### src/rtl/fetch_pkg.sv
// Shared constants and helpers for the instruction-fetch sequencer.
package fetch_pkg;

  localparam logic [1:0] ST_BOOT  = 2'd0;
  localparam logic [1:0] ST_FETCH = 2'd1;
  localparam logic [1:0] ST_HOLD  = 2'd2;
  localparam logic [1:0] ST_DRAIN = 2'd3;

  localparam logic [31:0] PC_INC       = 32'd4;
  localparam logic [31:0] RESET_PC_DEF = 32'h0000_3000;

  // Branch (older instruction) wins over jump; targets are word aligned.
  function automatic logic [31:0] redirect_sel(input logic        br_taken,
                                               input logic [31:0] br_target,
                                               input logic [31:0] jmp_target);
    logic [31:0] t;
    t = br_taken ? br_target : jmp_target;
    return {t[31:2], 2'b00};
  endfunction

endpackage

### src/rtl/fetch_ctrl_sat_counter.sv
// Saturating up-counter with synchronous clear.
module sat_counter #(
  parameter int unsigned W = 16
) (
  input  logic         clk,
  input  logic         rst,
  input  logic         inc,
  input  logic         clear,
  output logic [W-1:0] cnt
);

  logic [W-1:0] cnt_q, cnt_d;

  always_comb begin
    cnt_d = cnt_q;
    if (clear) begin
      cnt_d = '0;
    end else if (inc && (cnt_q != {W{1'b1}})) begin
      cnt_d = cnt_q + W'(1);
    end
  end

  always_ff @(posedge clk or posedge rst) begin
    if (rst) cnt_q <= '0;
    else     cnt_q <= cnt_d;
  end

  assign cnt = cnt_q;

endmodule

### src/rtl/fetch_ctrl.sv
// Instruction-fetch sequencer: owns the PC, runs the imem handshake,
// holds the IF/ID slot under stall and applies branch/jump redirects.
module fetch_ctrl
  import fetch_pkg::*;
#(
  parameter logic [31:0] RESET_PC = RESET_PC_DEF,
  parameter int unsigned CNT_W    = 16
) (
  input  logic             clk,
  input  logic             rst,
  input  logic             stall,
  input  logic             br_taken,
  input  logic [31:0]      br_target,
  input  logic             jmp,
  input  logic [31:0]      jmp_target,
  output logic             imem_req,
  output logic [31:0]      imem_addr,
  input  logic             imem_ack,
  input  logic [31:0]      imem_rdata,
  output logic             if_valid,
  output logic [31:0]      if_instr,
  output logic [31:0]      if_pc,
  output logic [31:0]      pc,
  output logic             pc_wr,
  output logic             flush,
  output logic [CNT_W-1:0] stall_cnt
);

  logic [1:0]  state_q, state_d;
  logic [31:0] pc_q, pc_d;
  logic        imem_req_q, imem_req_d;
  logic [31:0] imem_addr_q, imem_addr_d;
  logic        if_valid_q, if_valid_d;
  logic [31:0] if_instr_q, if_instr_d;
  logic [31:0] if_pc_q, if_pc_d;
  logic [31:0] buf_q, buf_d;
  logic        pc_wr_q, pc_wr_d;
  logic        flush_q, flush_d;

  logic        redirect;
  logic [31:0] tgt;

  assign redirect = br_taken | jmp;
  assign tgt      = redirect_sel(br_taken, br_target, jmp_target);

  always_comb begin
    state_d    = state_q;
    pc_d       = pc_q;
    if_valid_d = if_valid_q & stall;
    if_instr_d = if_instr_q;
    if_pc_d    = if_pc_q;
    buf_d      = buf_q;
    pc_wr_d    = 1'b0;
    flush_d    = 1'b0;

    case (state_q)
      ST_BOOT: state_d = ST_FETCH;
      ST_FETCH: begin
        if (imem_ack) begin
          if (if_valid_q && stall) begin
            // Slot still occupied: park the word until downstream accepts.
            buf_d   = imem_rdata;
            state_d = ST_HOLD;
          end else begin
            if_instr_d = imem_rdata;
            if_pc_d    = pc_q;
            if_valid_d = 1'b1;
            pc_d       = pc_q + PC_INC;
            pc_wr_d    = 1'b1;
          end
        end
      end
      ST_HOLD: begin
        if (!stall) begin
          if_instr_d = buf_q;
          if_pc_d    = pc_q;
          if_valid_d = 1'b1;
          pc_d       = pc_q + PC_INC;
          pc_wr_d    = 1'b1;
          state_d    = ST_FETCH;
        end
      end
      ST_DRAIN: begin
        if (imem_ack) state_d = ST_FETCH;
      end
      default: state_d = ST_BOOT;
    endcase

    // Redirect overrides stall and any capture decided above.
    if (redirect) begin
      pc_d       = tgt;
      pc_wr_d    = 1'b1;
      flush_d    = 1'b1;
      if_valid_d = 1'b0;
      buf_d      = '0;
      if (state_q == ST_FETCH && !imem_ack) begin
        state_d = ST_DRAIN;
      end else if (state_q != ST_DRAIN) begin
        state_d = ST_FETCH;
      end
    end

    imem_req_d  = (state_d == ST_FETCH) || (state_d == ST_DRAIN);
    imem_addr_d = (state_d == ST_FETCH) ? pc_d : imem_addr_q;
  end

  always_ff @(posedge clk or posedge rst) begin
    if (rst) begin
      state_q     <= ST_BOOT;
      pc_q        <= RESET_PC;
      imem_req_q  <= 1'b0;
      imem_addr_q <= RESET_PC;
      if_valid_q  <= 1'b0;
      if_instr_q  <= '0;
      if_pc_q     <= '0;
      buf_q       <= '0;
      pc_wr_q     <= 1'b0;
      flush_q     <= 1'b0;
    end else begin
      state_q     <= state_d;
      pc_q        <= pc_d;
      imem_req_q  <= imem_req_d;
      imem_addr_q <= imem_addr_d;
      if_valid_q  <= if_valid_d;
      if_instr_q  <= if_instr_d;
      if_pc_q     <= if_pc_d;
      buf_q       <= buf_d;
      pc_wr_q     <= pc_wr_d;
      flush_q     <= flush_d;
    end
  end

  sat_counter #(.W(CNT_W)) u_stall_cnt (
    .clk   (clk),
    .rst   (rst),
    .inc   (stall & if_valid_q),
    .clear (1'b0),
    .cnt   (stall_cnt)
  );

  assign imem_req  = imem_req_q;
  assign imem_addr = imem_addr_q;
  assign if_valid  = if_valid_q;
  assign if_instr  = if_instr_q;
  assign if_pc     = if_pc_q;
  assign pc        = pc_q;
  assign pc_wr     = pc_wr_q;
  assign flush     = flush_q;

endmodule

### config.mk
export PLATFORM = asap7
export DESIGN_NAME = fetch_ctrl
export DESIGN_NICKNAME = d
export VERILOG_FILES = /design/src/rtl/fetch_pkg.sv /design/src/rtl/fetch_ctrl_sat_counter.sv /design/src/rtl/fetch_ctrl.sv
export SDC_FILE = /design/constraint.sdc
export NUM_CORES = 1
export LEC_CHECK = 0
export BUFFER_PORTS_ARGS = -buffer_cell BUFx2_ASAP7_75t_R
export CAP_MARGIN = 20
export CORE_MARGIN = 0.75
export CORE_UTILIZATION = 26
export CORNER = BC
export CTS_CLUSTER_SIZE = 16
export DETAILED_ROUTE_END_ITERATION = 16
export HOLD_SLACK_MARGIN = 8.0
export SLEW_MARGIN = 15
export SYNTH_ARGS = -nofsm -noshare
export SYNTH_HDL_FRONTEND = slang
export SYNTH_SLANG_ARGS = --single-unit
### constraint.sdc
# times in ps, capacitances in fF
create_clock -name clk -period 1886 [get_ports clk]
set_input_delay 471.5 -clock clk [delete_from_list [all_inputs] [get_ports clk]]
set_output_delay 471.5 -clock clk [all_outputs]
set_load 1 [all_outputs]
==> impl_metrics.ini, run 1 <==
[route]
wirelength_mm = 3.88
viasPerCell = 7.04
detail_route.wl_per_cell_um = 2.55
drc = 0
drt_pre_antenna_iters = 4
antenna_violating_nets_remaining = 0
drt-initial-drc-count = 272
detailroute.via_count = 10700

[final_layout]
insertedDiodeCount = 0
ratio_of_cells_with_drive_above_1_in_the_final_layout = 0.383
fin_nets = 1440
multi_input_area_um2 = 57.6
seqCellArea_um2 = 68.6
final_area_um2 = 172
final.fill_count = 2413
flow.area_growth_from_synthesis_pct = 24.3

[power_and_ir_drop]
clockPowerShare = 0.400
total_leakage_power_nw = 82.0
share_of_total_power_consumed_by_net_switching = 0.312
power_report.internal_total_w = 0.000274
power.combinational.fraction = 0.232
vdd.ir_drop.worst_mv = 0.697
share_seq_of_total_power = 0.368
powerDensity_mw_per_mm2 = 2310
switching_power_w = 0.000124

[hold_path]
min_path_cells = 1
timing.hold.worst.class = flip-flop to flip-flop

[sta]
grt_setup_unrepaired = false
worst-slew-pin-transition_ps = 241
timing.final.max_slew_violations = 0
rel_slew_slack = 0.248
fin_crit_sh = 0.419
period_minus_slack_ps = 791
final_hold_viol_count = 0
setup_viol = 0
fmaxAchievable_ghz = 1.26
setup_ws_ps = 1095
worst_clock_skew_ps = 5.66
setup_total_negative_slack_ps = 0

[placed_design]
io_port_bufs = 245
gp_congestion = 0.582
placed_cell_area_um2 = 165
detailed_place_hpwl_mm = 2.79
preCtsSetupSlack_ps = 1045

[yosys]
synth-adder-area-share = 0
post_synth_num_cell_types = 39
netlist_area_um2 = 139
yosysTopAreaCellShare = 0.494
yosys_warnings = 1
avgSynthCellArea_um2 = 0.145
post_synth_xor_area_fraction = 0.0220
async_reset_ff_frac = 1.00
synth_comb_area_leader = compound AO/OA/AOI/OAI gates
synthSimpleGateAreaFrac = 0.155
synth-compound-area-share = 0.238
top_cell_type_by_total_area_after_synthesis = DFFASRHQNx1_ASAP7_75t_R
synthCells = 956
synth_top_flop_cell = DFFASRHQNx1_ASAP7_75t_R
yosys.cell_count.top_type = DFFASRHQNx1_ASAP7_75t_R
synth.cells.most_frequent = DFFASRHQNx1_ASAP7_75t_R, INVx1_ASAP7_75t_R, NAND2x1_ASAP7_75t_R, OA211x2_ASAP7_75t_R, BUFx2_ASAP7_75t_R
synthTopCellsByArea = DFFASRHQNx1_ASAP7_75t_R, OA211x2_ASAP7_75t_R, INVx1_ASAP7_75t_R
synth.yosys.seq_area_share = 0.494
yosys_register_bits = 181

[floorplan]
io_pins = 250
starting_utilization_of_the_core_area = 0.262
die_area_um2 = 605
placement_rows = 85
die_w_um = 24.6
floorplan.die.height_um = 24.6
placeableCoreArea_um2 = 529

[grt]
global_route_wire_length_before_repair_mm = 5.80
grt_max_degree = 98
via_count_of_the_first_global_routing_pass = 9775
peak_usage_layer_in_the_global_routing_report = M2
grt_util_m4 = 0.0379
grt.m3_usage = 0.150
total_gr_overflow = 0
gr-usage-all-layers = 0.0781
gr_m2_demand_resource = 0.174

[critical_path]
crit_path_end_kind = flip-flop
critPathMaxStageDelay_ps = 69
crit_required_ps = 1929
crit_path_top_delay_cell = AO21x1_ASAP7_75t_R
critical_path.n_buffers_inverters = 3
crit_type = input pin to flip-flop
r2r.worst_path.cells = 8
critical_path_depth = 8
ordered_list_of_cells_on_the_worst_path = BUFx2 -> NOR2x1 -> BUFx3 -> AO21x1 -> AND2x2 -> INVx3 -> OR2x2 -> OA22x2
critical_path_arrival_ps = 834
cpLargestDelayFamily = buffers and inverters
critical_path_peak_fanout = 62
startpoint_type = input pin

[clocking]
post-cts-setup-buffers = 0
cts-root-to-sink-buffers = 2
ctsHtreeMaxLevel = 4
clock_sinks = 181
tritoncts = built
tritoncts.num_buffers = 17
clock-root-buffer = BUFx8_ASAP7_75t_R
worst_skew_pair.late_latency_ps = 63
postCtsHoldBufs = 0
cts-resized-gates = 0
cts.reportedPaths.clkPinSlew_ps = 11

[run_status]
run_status = complete, no violations

[run]
maxCapViolations = 0
==> layout make-up <==
cell class	instances	share of cell area
sequential	181	0.398
tie	181	0.0459
timing repair buffer	253	0.109
inverter	162	0.0415
clock inverter	11	0.00871
tap	170	0.0287
clock buffer	21	0.0340
multi-input combinational	542	0.334
==> worst reg2reg max path, stage by stage, from the launching register on <==
cell	delay, ps
DFFASRHQNx1_ASAP7_75t_R	58
NAND2x1_ASAP7_75t_R	16
OR4x2_ASAP7_75t_R	33
BUFx3_ASAP7_75t_R	31
AO21x1_ASAP7_75t_R	82
AND2x2_ASAP7_75t_R	59
INVx3_ASAP7_75t_R	44
OR2x2_ASAP7_75t_R	33
OA22x2_ASAP7_75t_R	16
==> through the flow <==
step,cells,power (W),hold slack [ps],util
after global routing,1521,0.000412,40.4,0.326
after CTS,1521,0.000403,39.7,0.326
after global placement,1488,0.000242,38.7,0.311
after detailed placement,1489,0.000242,39.1,0.312
final,1521,0.000398,39.3,0.326
after floorplan,1136,0.000210,37.3,-
==> sequential cells by signal, indices dropped and copies added, names as in the netlist <==
signal,flops
pc_wr,1
if_pc,32
state_q,2
if_valid,1
flush,1
imem_addr,32
buf_q,32
u_stall_cnt.cnt,16
if_instr,32
pc,32
==> placed cells by master, fill, tap and decap left out, types with 6 or more instances in the layout <==
cell type and instances:
BUFx2_ASAP7_75t_R 247, DFFASRHQNx1_ASAP7_75t_R 181, TIEHIx1_ASAP7_75t_R 181, INVx1_ASAP7_75t_R 159, NAND2x1_ASAP7_75t_R 78, OA211x2_ASAP7_75t_R 78, AO21x1_ASAP7_75t_R 62, OA21x2_ASAP7_75t_R 59
OR3x1_ASAP7_75t_R 56, AOI21x1_ASAP7_75t_R 39, AND2x2_ASAP7_75t_R 37, XNOR2x2_ASAP7_75t_R 19, BUFx16f_ASAP7_75t_R 17, NOR2x1_ASAP7_75t_R 13, OR2x2_ASAP7_75t_R 12, OR4x1_ASAP7_75t_R 11
OAI21x1_ASAP7_75t_R 10, OR5x1_ASAP7_75t_R 10, OA22x2_ASAP7_75t_R 8, AND3x1_ASAP7_75t_R 7, AO22x1_ASAP7_75t_R 6, BUFx3_ASAP7_75t_R 6
==> routing by layer <==
metal | routed length, um | vias to the layer above
M5 | 126 | 2
M4 | 434 | 145
M3 | 1840 | 725
M1 | - | 3783
M6 | 0 | 0
M2 | 1480 | 6055
M7 | 0 | -
==> power groups by stage <==
| stage | Sequential (W) | Clock [W] | Combinational (W) |
|---|---|---|---|
| 6_report | 0.000147 | 0.000159 | 0.0000924 |
| 3_3_place_gp | 0.000149 | 0 | 0.0000927 |
| 2_1_floorplan | 0.000149 | 0 | 0.0000617 |
| 4_1_cts | 0.000147 | 0.000163 | 0.0000936 |
| 3_5_place_dp | 0.000149 | 0 | 0.0000933 |
| 5_1_grt | 0.000148 | 0.000167 | 0.0000977 |
==> logic make-up after synthesis <==
kind of cell | Yosys count
simple gates | 235
compound gates | 288
buf+inv | 232
other cells | 1
xor+xnor | 19
flops | 181
==> worst paths after layout <==
kind | startpoint | end | slack, ps
setup / recovery | br_taken | imem_addr[29]$_DFFE_PP0P_ | 1095
hold reg to reg | if_instr[29]$_DFFE_PP0P_ | if_instr[29]$_DFFE_PP0P_ | 39
setup reg to reg | state_q[1]$_DFF_PP0_ | imem_addr[29]$_DFFE_PP0P_ | 1500
hold / removal | if_instr[29]$_DFFE_PP0P_ | if_instr[29]$_DFFE_PP0P_ | 39
max in group asynchronous | rst | imem_addr[12]$_DFFE_PP1P_ | 1299
min in group asynchronous | rst | if_instr[1]$_DFFE_PP0P_ | 426
(Power assumes the default switching activity.)
==> inputs of run 2 (changes only) <==
- ABC_AREA: not set -> 1
- clock period: 1886 -> 718 ps (I/O delays scaled with it)
==> run 2 against run 1 <==
- final cell count increased by 8.9%
- clock-buffer cell count is 5 higher
- critical path type unchanged
- clock power rose to 2.7 times the previous value
- power increased to 2.8 times the previous value
- utilization is 0.21 points higher
- die area grew 3.4%
- synthesized cell count increased by 12%
- worst hold slack gained 0.086 ps
- worst setup slack worse by 810 ps
==> impl_metrics.ini, run 2 <==
[yosys]
synth.cells.most_frequent = INVx1_ASAP7_75t_R, DFFASRHQNx1_ASAP7_75t_R, NOR2x1_ASAP7_75t_R, AO21x1_ASAP7_75t_R, AOI21x1_ASAP7_75t_R
avgSynthCellArea_um2 = 0.135
yosys.cell_count.top_type = INVx1_ASAP7_75t_R
synth-compound-area-share = 0.214
synthCells = 1066
synth_top_flop_cell = DFFASRHQNx1_ASAP7_75t_R
yosysTopAreaCellShare = 0.477
async_reset_ff_frac = 1.00
synth-adder-area-share = 0
post_synth_num_cell_types = 36
synth_comb_area_leader = compound AO/OA/AOI/OAI gates
synthTopCellsByArea = DFFASRHQNx1_ASAP7_75t_R, NOR2x1_ASAP7_75t_R, AO21x1_ASAP7_75t_R
synth.yosys.seq_area_share = 0.477
post_synth_xor_area_fraction = 0.0156
synthSimpleGateAreaFrac = 0.187
yosys_warnings = 1
yosys_register_bits = 181
netlist_area_um2 = 144
top_cell_type_by_total_area_after_synthesis = DFFASRHQNx1_ASAP7_75t_R

[critical_path]
critical_path.n_buffers_inverters = 3
crit_path_end_kind = flip-flop
crit_path_top_delay_cell = AND2x2_ASAP7_75t_R
crit_required_ps = 759
cpLargestDelayFamily = simple AND/OR/NAND/NOR gates
ordered_list_of_cells_on_the_worst_path = BUFx2 -> INVx1 -> NAND2x1 -> AO21x1 -> AND2x2 -> BUFx6f -> NOR2x1 -> AOI21x1
critical_path_arrival_ps = 478
critPathMaxStageDelay_ps = 45
startpoint_type = input pin
critical_path_peak_fanout = 40
crit_type = input pin to flip-flop

[clocking]
cts-root-to-sink-buffers = 2
cts-resized-gates = 0
post-cts-setup-buffers = 0
clock-root-buffer = BUFx8_ASAP7_75t_R
tritoncts = built
ctsHtreeMaxLevel = 4
worst_skew_pair.late_latency_ps = 65
cts.reportedPaths.clkPinSlew_ps = 11
postCtsHoldBufs = 0
tritoncts.num_buffers = 17
clock_sinks = 181

[sta]
final_hold_viol_count = 0
setup_total_negative_slack_ps = 0
rel_slew_slack = 0.295
worst-slew-pin-transition_ps = 225
worst_clock_skew_ps = 8.40
fin_crit_sh = 0.608
period_minus_slack_ps = 437
timing.final.max_slew_violations = 0
fmaxAchievable_ghz = 2.29
setup_viol = 0
grt_setup_unrepaired = false

[placed_design]
detailed_place_hpwl_mm = 2.82
gp_congestion = 0.545
place.detailed.instances = 1625
io_port_bufs = 245

[final_layout]
most-common-layout-cells = BUFx2_ASAP7_75t_R, INVx1_ASAP7_75t_R, DFFASRHQNx1_ASAP7_75t_R, TIEHIx1_ASAP7_75t_R, NOR2x1_ASAP7_75t_R
final.fill_count = 2560
insertedDiodeCount = 0
fin_nets = 1574
layout_commonest_cell = BUFx2_ASAP7_75t_R
flow.area_growth_from_synthesis_pct = 24.5
ratio_of_cells_with_drive_above_1_in_the_final_layout = 0.278
layoutNonFillerInstCount = 1656

[floorplan]
io_pins = 250
placement_rows = 86
die_w_um = 25.0
floorplan.die.height_um = 25.0
starting_utilization_of_the_core_area = 0.264
placeableCoreArea_um2 = 545
die_area_um2 = 626

[power_and_ir_drop]
total_power_w = 0.00112
vdd.ir_drop.worst_mv = 1.64
total_leakage_power_nw = 79.4
powerDensity_mw_per_mm2 = 6260

[route]
detail_route.wl_per_cell_um = 2.27
viasPerCell = 6.35
antenna_violating_nets_remaining = 0
drt-initial-drc-count = 155
wirelength_mm = 3.76
detailroute.via_count = 10500
drc = 0
drt_pre_antenna_iters = 4

[run]
maxCapViolations = 0

[grt]
gr_m2_demand_resource = 0.172
gr-usage-all-layers = 0.0740
grt.m3_usage = 0.137
grt_util_m4 = 0.0325
grt_max_degree = 65
total_gr_overflow = 0
via_count_of_the_first_global_routing_pass = 9723
peak_usage_layer_in_the_global_routing_report = M2
global_route_wire_length_before_repair_mm = 5.57

[hold_path]
timing.hold.worst.class = flip-flop to flip-flop

[run_status]
run_status = complete, no violations
-- run 2: cell count changes in the layout (fill, tap and decap cells not counted), moves of 18 or more --
cell                 change
NOR2x1_ASAP7_75t_R     +146
INVx1_ASAP7_75t_R       +72
OA211x2_ASAP7_75t_R     -68
AO21x1_ASAP7_75t_R      +62
OR3x1_ASAP7_75t_R       -56
AO22x1_ASAP7_75t_R      +26
NAND2x1_ASAP7_75t_R     -26
AOI21x1_ASAP7_75t_R     +20
XNOR2x2_ASAP7_75t_R     -19
AND2x2_ASAP7_75t_R      -18
OA21x2_ASAP7_75t_R      -18
-- run 2: final timing paths --
check / from / endpoint / slack (ps) / cells after the start
max: br_taken / imem_addr[27]$_DFFE_PP0P_ / 281 / 8
min: if_pc[2]$_DFFE_PP0P_ / if_pc[2]$_DFFE_PP0P_ / 39 / 1
max reg2reg: state_q[0]$_DFF_PP0_ / imem_addr[27]$_DFFE_PP0P_ / 391 / 8
min reg2reg: if_pc[2]$_DFFE_PP0P_ / if_pc[2]$_DFFE_PP0P_ / 39 / 1
max in group asynchronous: rst / imem_addr[12]$_DFFE_PP1P_ / 429 / 3
min in group asynchronous: rst / if_instr[5]$_DFFE_PP0P_ / 129 / 2
-- run 2: layout make-up --
class                   count  area [um2]  area share
repair buffers            259        19.6       0.110
multi-input cells         592        60.0       0.335
tie cells                 181        7.92      0.0443
inverters                 240        10.7      0.0597
clock inverters             5       0.467     0.00261
flip-flops and latches    181        68.6       0.384
clock buffers              26        6.63      0.0371
well taps                 172        5.02      0.0280
-- run 2: worst reg2reg max path, stage delays in order (launching register included) --
cell and delay [ps]:
DFFASRHQNx1_ASAP7_75t_R 66, INVx4_ASAP7_75t_R 11, NAND3x1_ASAP7_75t_R 18, OR2x2_ASAP7_75t_R 24
AO21x1_ASAP7_75t_R 23, AND2x2_ASAP7_75t_R 46, BUFx6f_ASAP7_75t_R 43, NOR2x1_ASAP7_75t_R 61
AOI21x1_ASAP7_75t_R 13
-- run 2: metal layers --
layer | vias up | routed length (um)
M1 | 3929 | -
M2 | 5787 | 1510
M3 | 653 | 1700
M4 | 144 | 403
M5 | 0 | 143
M6 | 0 | 0
M7 | - | 0
-- run 2: metrics by stage --
step,worst slack [ps],util,hold slack [ps],area [um2]
floorplan,66.0,-,37.0,152
global placement,236,0.314,38.5,171
detailed placement,236,0.315,38.2,172
CTS,297,0.328,39.0,179
global route,271,0.328,39.9,179
finish,281,0.328,39.4,179
-- run 2: logic make-up after synthesis --
kind of cell           count (synthesis)
AO/OA/AOI/OAI                        296
flip-flops                           181
buffers and inverters                292
other                                  1
XOR/XNOR                              14
AND/OR/NAND/NOR                      282
-- run 2: power breakdown --
group | leakage [nW] | switching, W | internal, W
Clock | 6.85 | 0.000164 | 0.000264
Sequential | 20.5 | 0.0000474 | 0.000357
Combinational | 52.1 | 0.000151 | 0.000136
Total | 79.4 | 0.000362 | 0.000757
==> inputs of run 3 (changes only) <==
- ABC_AREA: 1 -> 0
- clock period: 718 -> 430 ps (I/O delays scaled with it)
==> run 3 against run 2 <==
- die area is 3.2% lower
- worst hold slack got worse by 0.18 ps
- non-clock buffer count rose by 4
- critical path depth is 1 higher
- wire length rose by 5.1%
- critical path type unchanged
==> impl_metrics.ini, run 3 (synthesized netlist as in run 1, its figures left out) <==
[power_and_ir_drop]
total_leakage_power_nw = 82.6
vdd.ir_drop.worst_mv = 3.03
powerDensity_mw_per_mm2 = 10100

[final_layout]
ratio_of_cells_with_drive_above_1_in_the_final_layout = 0.387
insertedDiodeCount = 0
final.fill_count = 2437
layout_commonest_cell = BUFx2_ASAP7_75t_R
most-common-layout-cells = BUFx2_ASAP7_75t_R, DFFASRHQNx1_ASAP7_75t_R, TIEHIx1_ASAP7_75t_R
fin_nets = 1450
flow.area_growth_from_synthesis_pct = 25.0

[clocking]
postCtsHoldBufs = 0
tritoncts.num_buffers = 17
tritoncts = built
clock-root-buffer = BUFx8_ASAP7_75t_R
post-cts-setup-buffers = 0
cts-resized-gates = 0
clock_sinks = 181
cts-root-to-sink-buffers = 2
ctsHtreeMaxLevel = 4
worst_skew_pair.late_latency_ps = 66
cts.reportedPaths.clkPinSlew_ps = 11

[sta]
fin_crit_sh = 0.730
setup_ws_ps = 116
rel_slew_slack = 0.262
timing.final.max_slew_violations = 0
setup_viol = 0
fmaxAchievable_ghz = 3.18
worst_clock_skew_ps = 8.43
period_minus_slack_ps = 314
worst-slew-pin-transition_ps = 236
setup_total_negative_slack_ps = 0
final_hold_viol_count = 0
grt_setup_unrepaired = false

[floorplan]
placement_rows = 85
io_pins = 250
placeableCoreArea_um2 = 529
die_area_um2 = 605
starting_utilization_of_the_core_area = 0.262
die_w_um = 24.6
floorplan.die.height_um = 24.6

[route]
detailroute.via_count = 10800
drt-initial-drc-count = 249
m3_length_mm = 1.86
drc = 0
dr_wl_m4_um = 446
detail_route.wl_per_cell_um = 2.58
antenna_violating_nets_remaining = 0
wirelength_mm = 3.95
viasPerCell = 7.05
routedLengthm2_mm = 1.53
drt_pre_antenna_iters = 4

[placed_design]
preCtsSetupSlack_ps = 66.0
io_port_bufs = 245
detailed_place_hpwl_mm = 2.88
gp_congestion = 0.571

[critical_path]
regToRegSetupSlack_ps = 120
crit_required_ps = 475
crit_type = input pin to flip-flop
critical_path_arrival_ps = 359
critical_path_peak_fanout = 34
startpoint_type = input pin
crit_path_end_kind = flip-flop

[grt]
global_route_wire_length_before_repair_mm = 5.85
via_count_of_the_first_global_routing_pass = 9755
gr-usage-all-layers = 0.0792
grt_max_degree = 76
total_gr_overflow = 0

[hold_path]
timing.hold.worst.class = flip-flop to flip-flop

[run]
maxCapViolations = 0

[run_status]
run_status = complete, no violations
run 3: cell type report:
class                      instances  area (um2)  share of cell area
tie                              181        7.92              0.0456
inverter                         162        7.17              0.0413
timing repair buffer             263        19.6               0.113
multi-input combinational        542        57.6               0.332
clock inverter                    14        2.20              0.0127
tap                              170        4.96              0.0286
clock buffer                      18        5.48              0.0316
sequential                       181        68.6               0.395
run 3: stage by stage:
stage	cell area, um2	utilization	power [W]	hold slack [ps]	instances
CTS	173	0.328	0.00176	39.4	1531
floorplan	147	-	0.000918	37.3	1136
finish	173	0.328	0.00175	39.2	1531
detailed placement	166	0.313	0.00106	38.4	1499
global route	173	0.328	0.00181	40.0	1531
global placement	166	0.313	0.00106	38.7	1499
run 3: report_power, final:
part	internal [W]	switching, W
logic	0.000202	0.000205
clock network	0.000392	0.000307
registers	0.000593	0.0000500
run 3: critical path, cell delays in order:
cell	delay, ps
BUFx2_ASAP7_75t_R	16
INVx1_ASAP7_75t_R	14
OR4x2_ASAP7_75t_R	34
AO21x1_ASAP7_75t_R	17
BUFx3_ASAP7_75t_R	25
AND2x2_ASAP7_75t_R	42
INVx3_ASAP7_75t_R	40
OR2x2_ASAP7_75t_R	28
OA22x2_ASAP7_75t_R	16
run 3: path summary, 6_finish.rpt:
| kind | start | to | cells past startpoint |
|---|---|---|---|
| setup / recovery | stall | imem_addr[27]$_DFFE_PP0P_ | 9 |
| min in group asynchronous | rst | pc[14]$_DFF_PP0_ | 2 |
| setup reg to reg | state_q[1]$_DFF_PP0_ | imem_addr[27]$_DFFE_PP0P_ | 8 |
| max in group asynchronous | rst | imem_addr[19]$_DFFE_PP0P_ | 3 |
| hold reg to reg | if_instr[2]$_DFFE_PP0P_ | if_instr[2]$_DFFE_PP0P_ | 1 |
| hold / removal | if_instr[2]$_DFFE_PP0P_ | if_instr[2]$_DFFE_PP0P_ | 1 |
run 3: routing by layer:
metal	up-vias	track usage
M6	0	0.00146
M3	774	0.151
M7	-	0
M2	6085	0.181
M5	4	0.0203
M4	130	0.0358
M1	3803	-
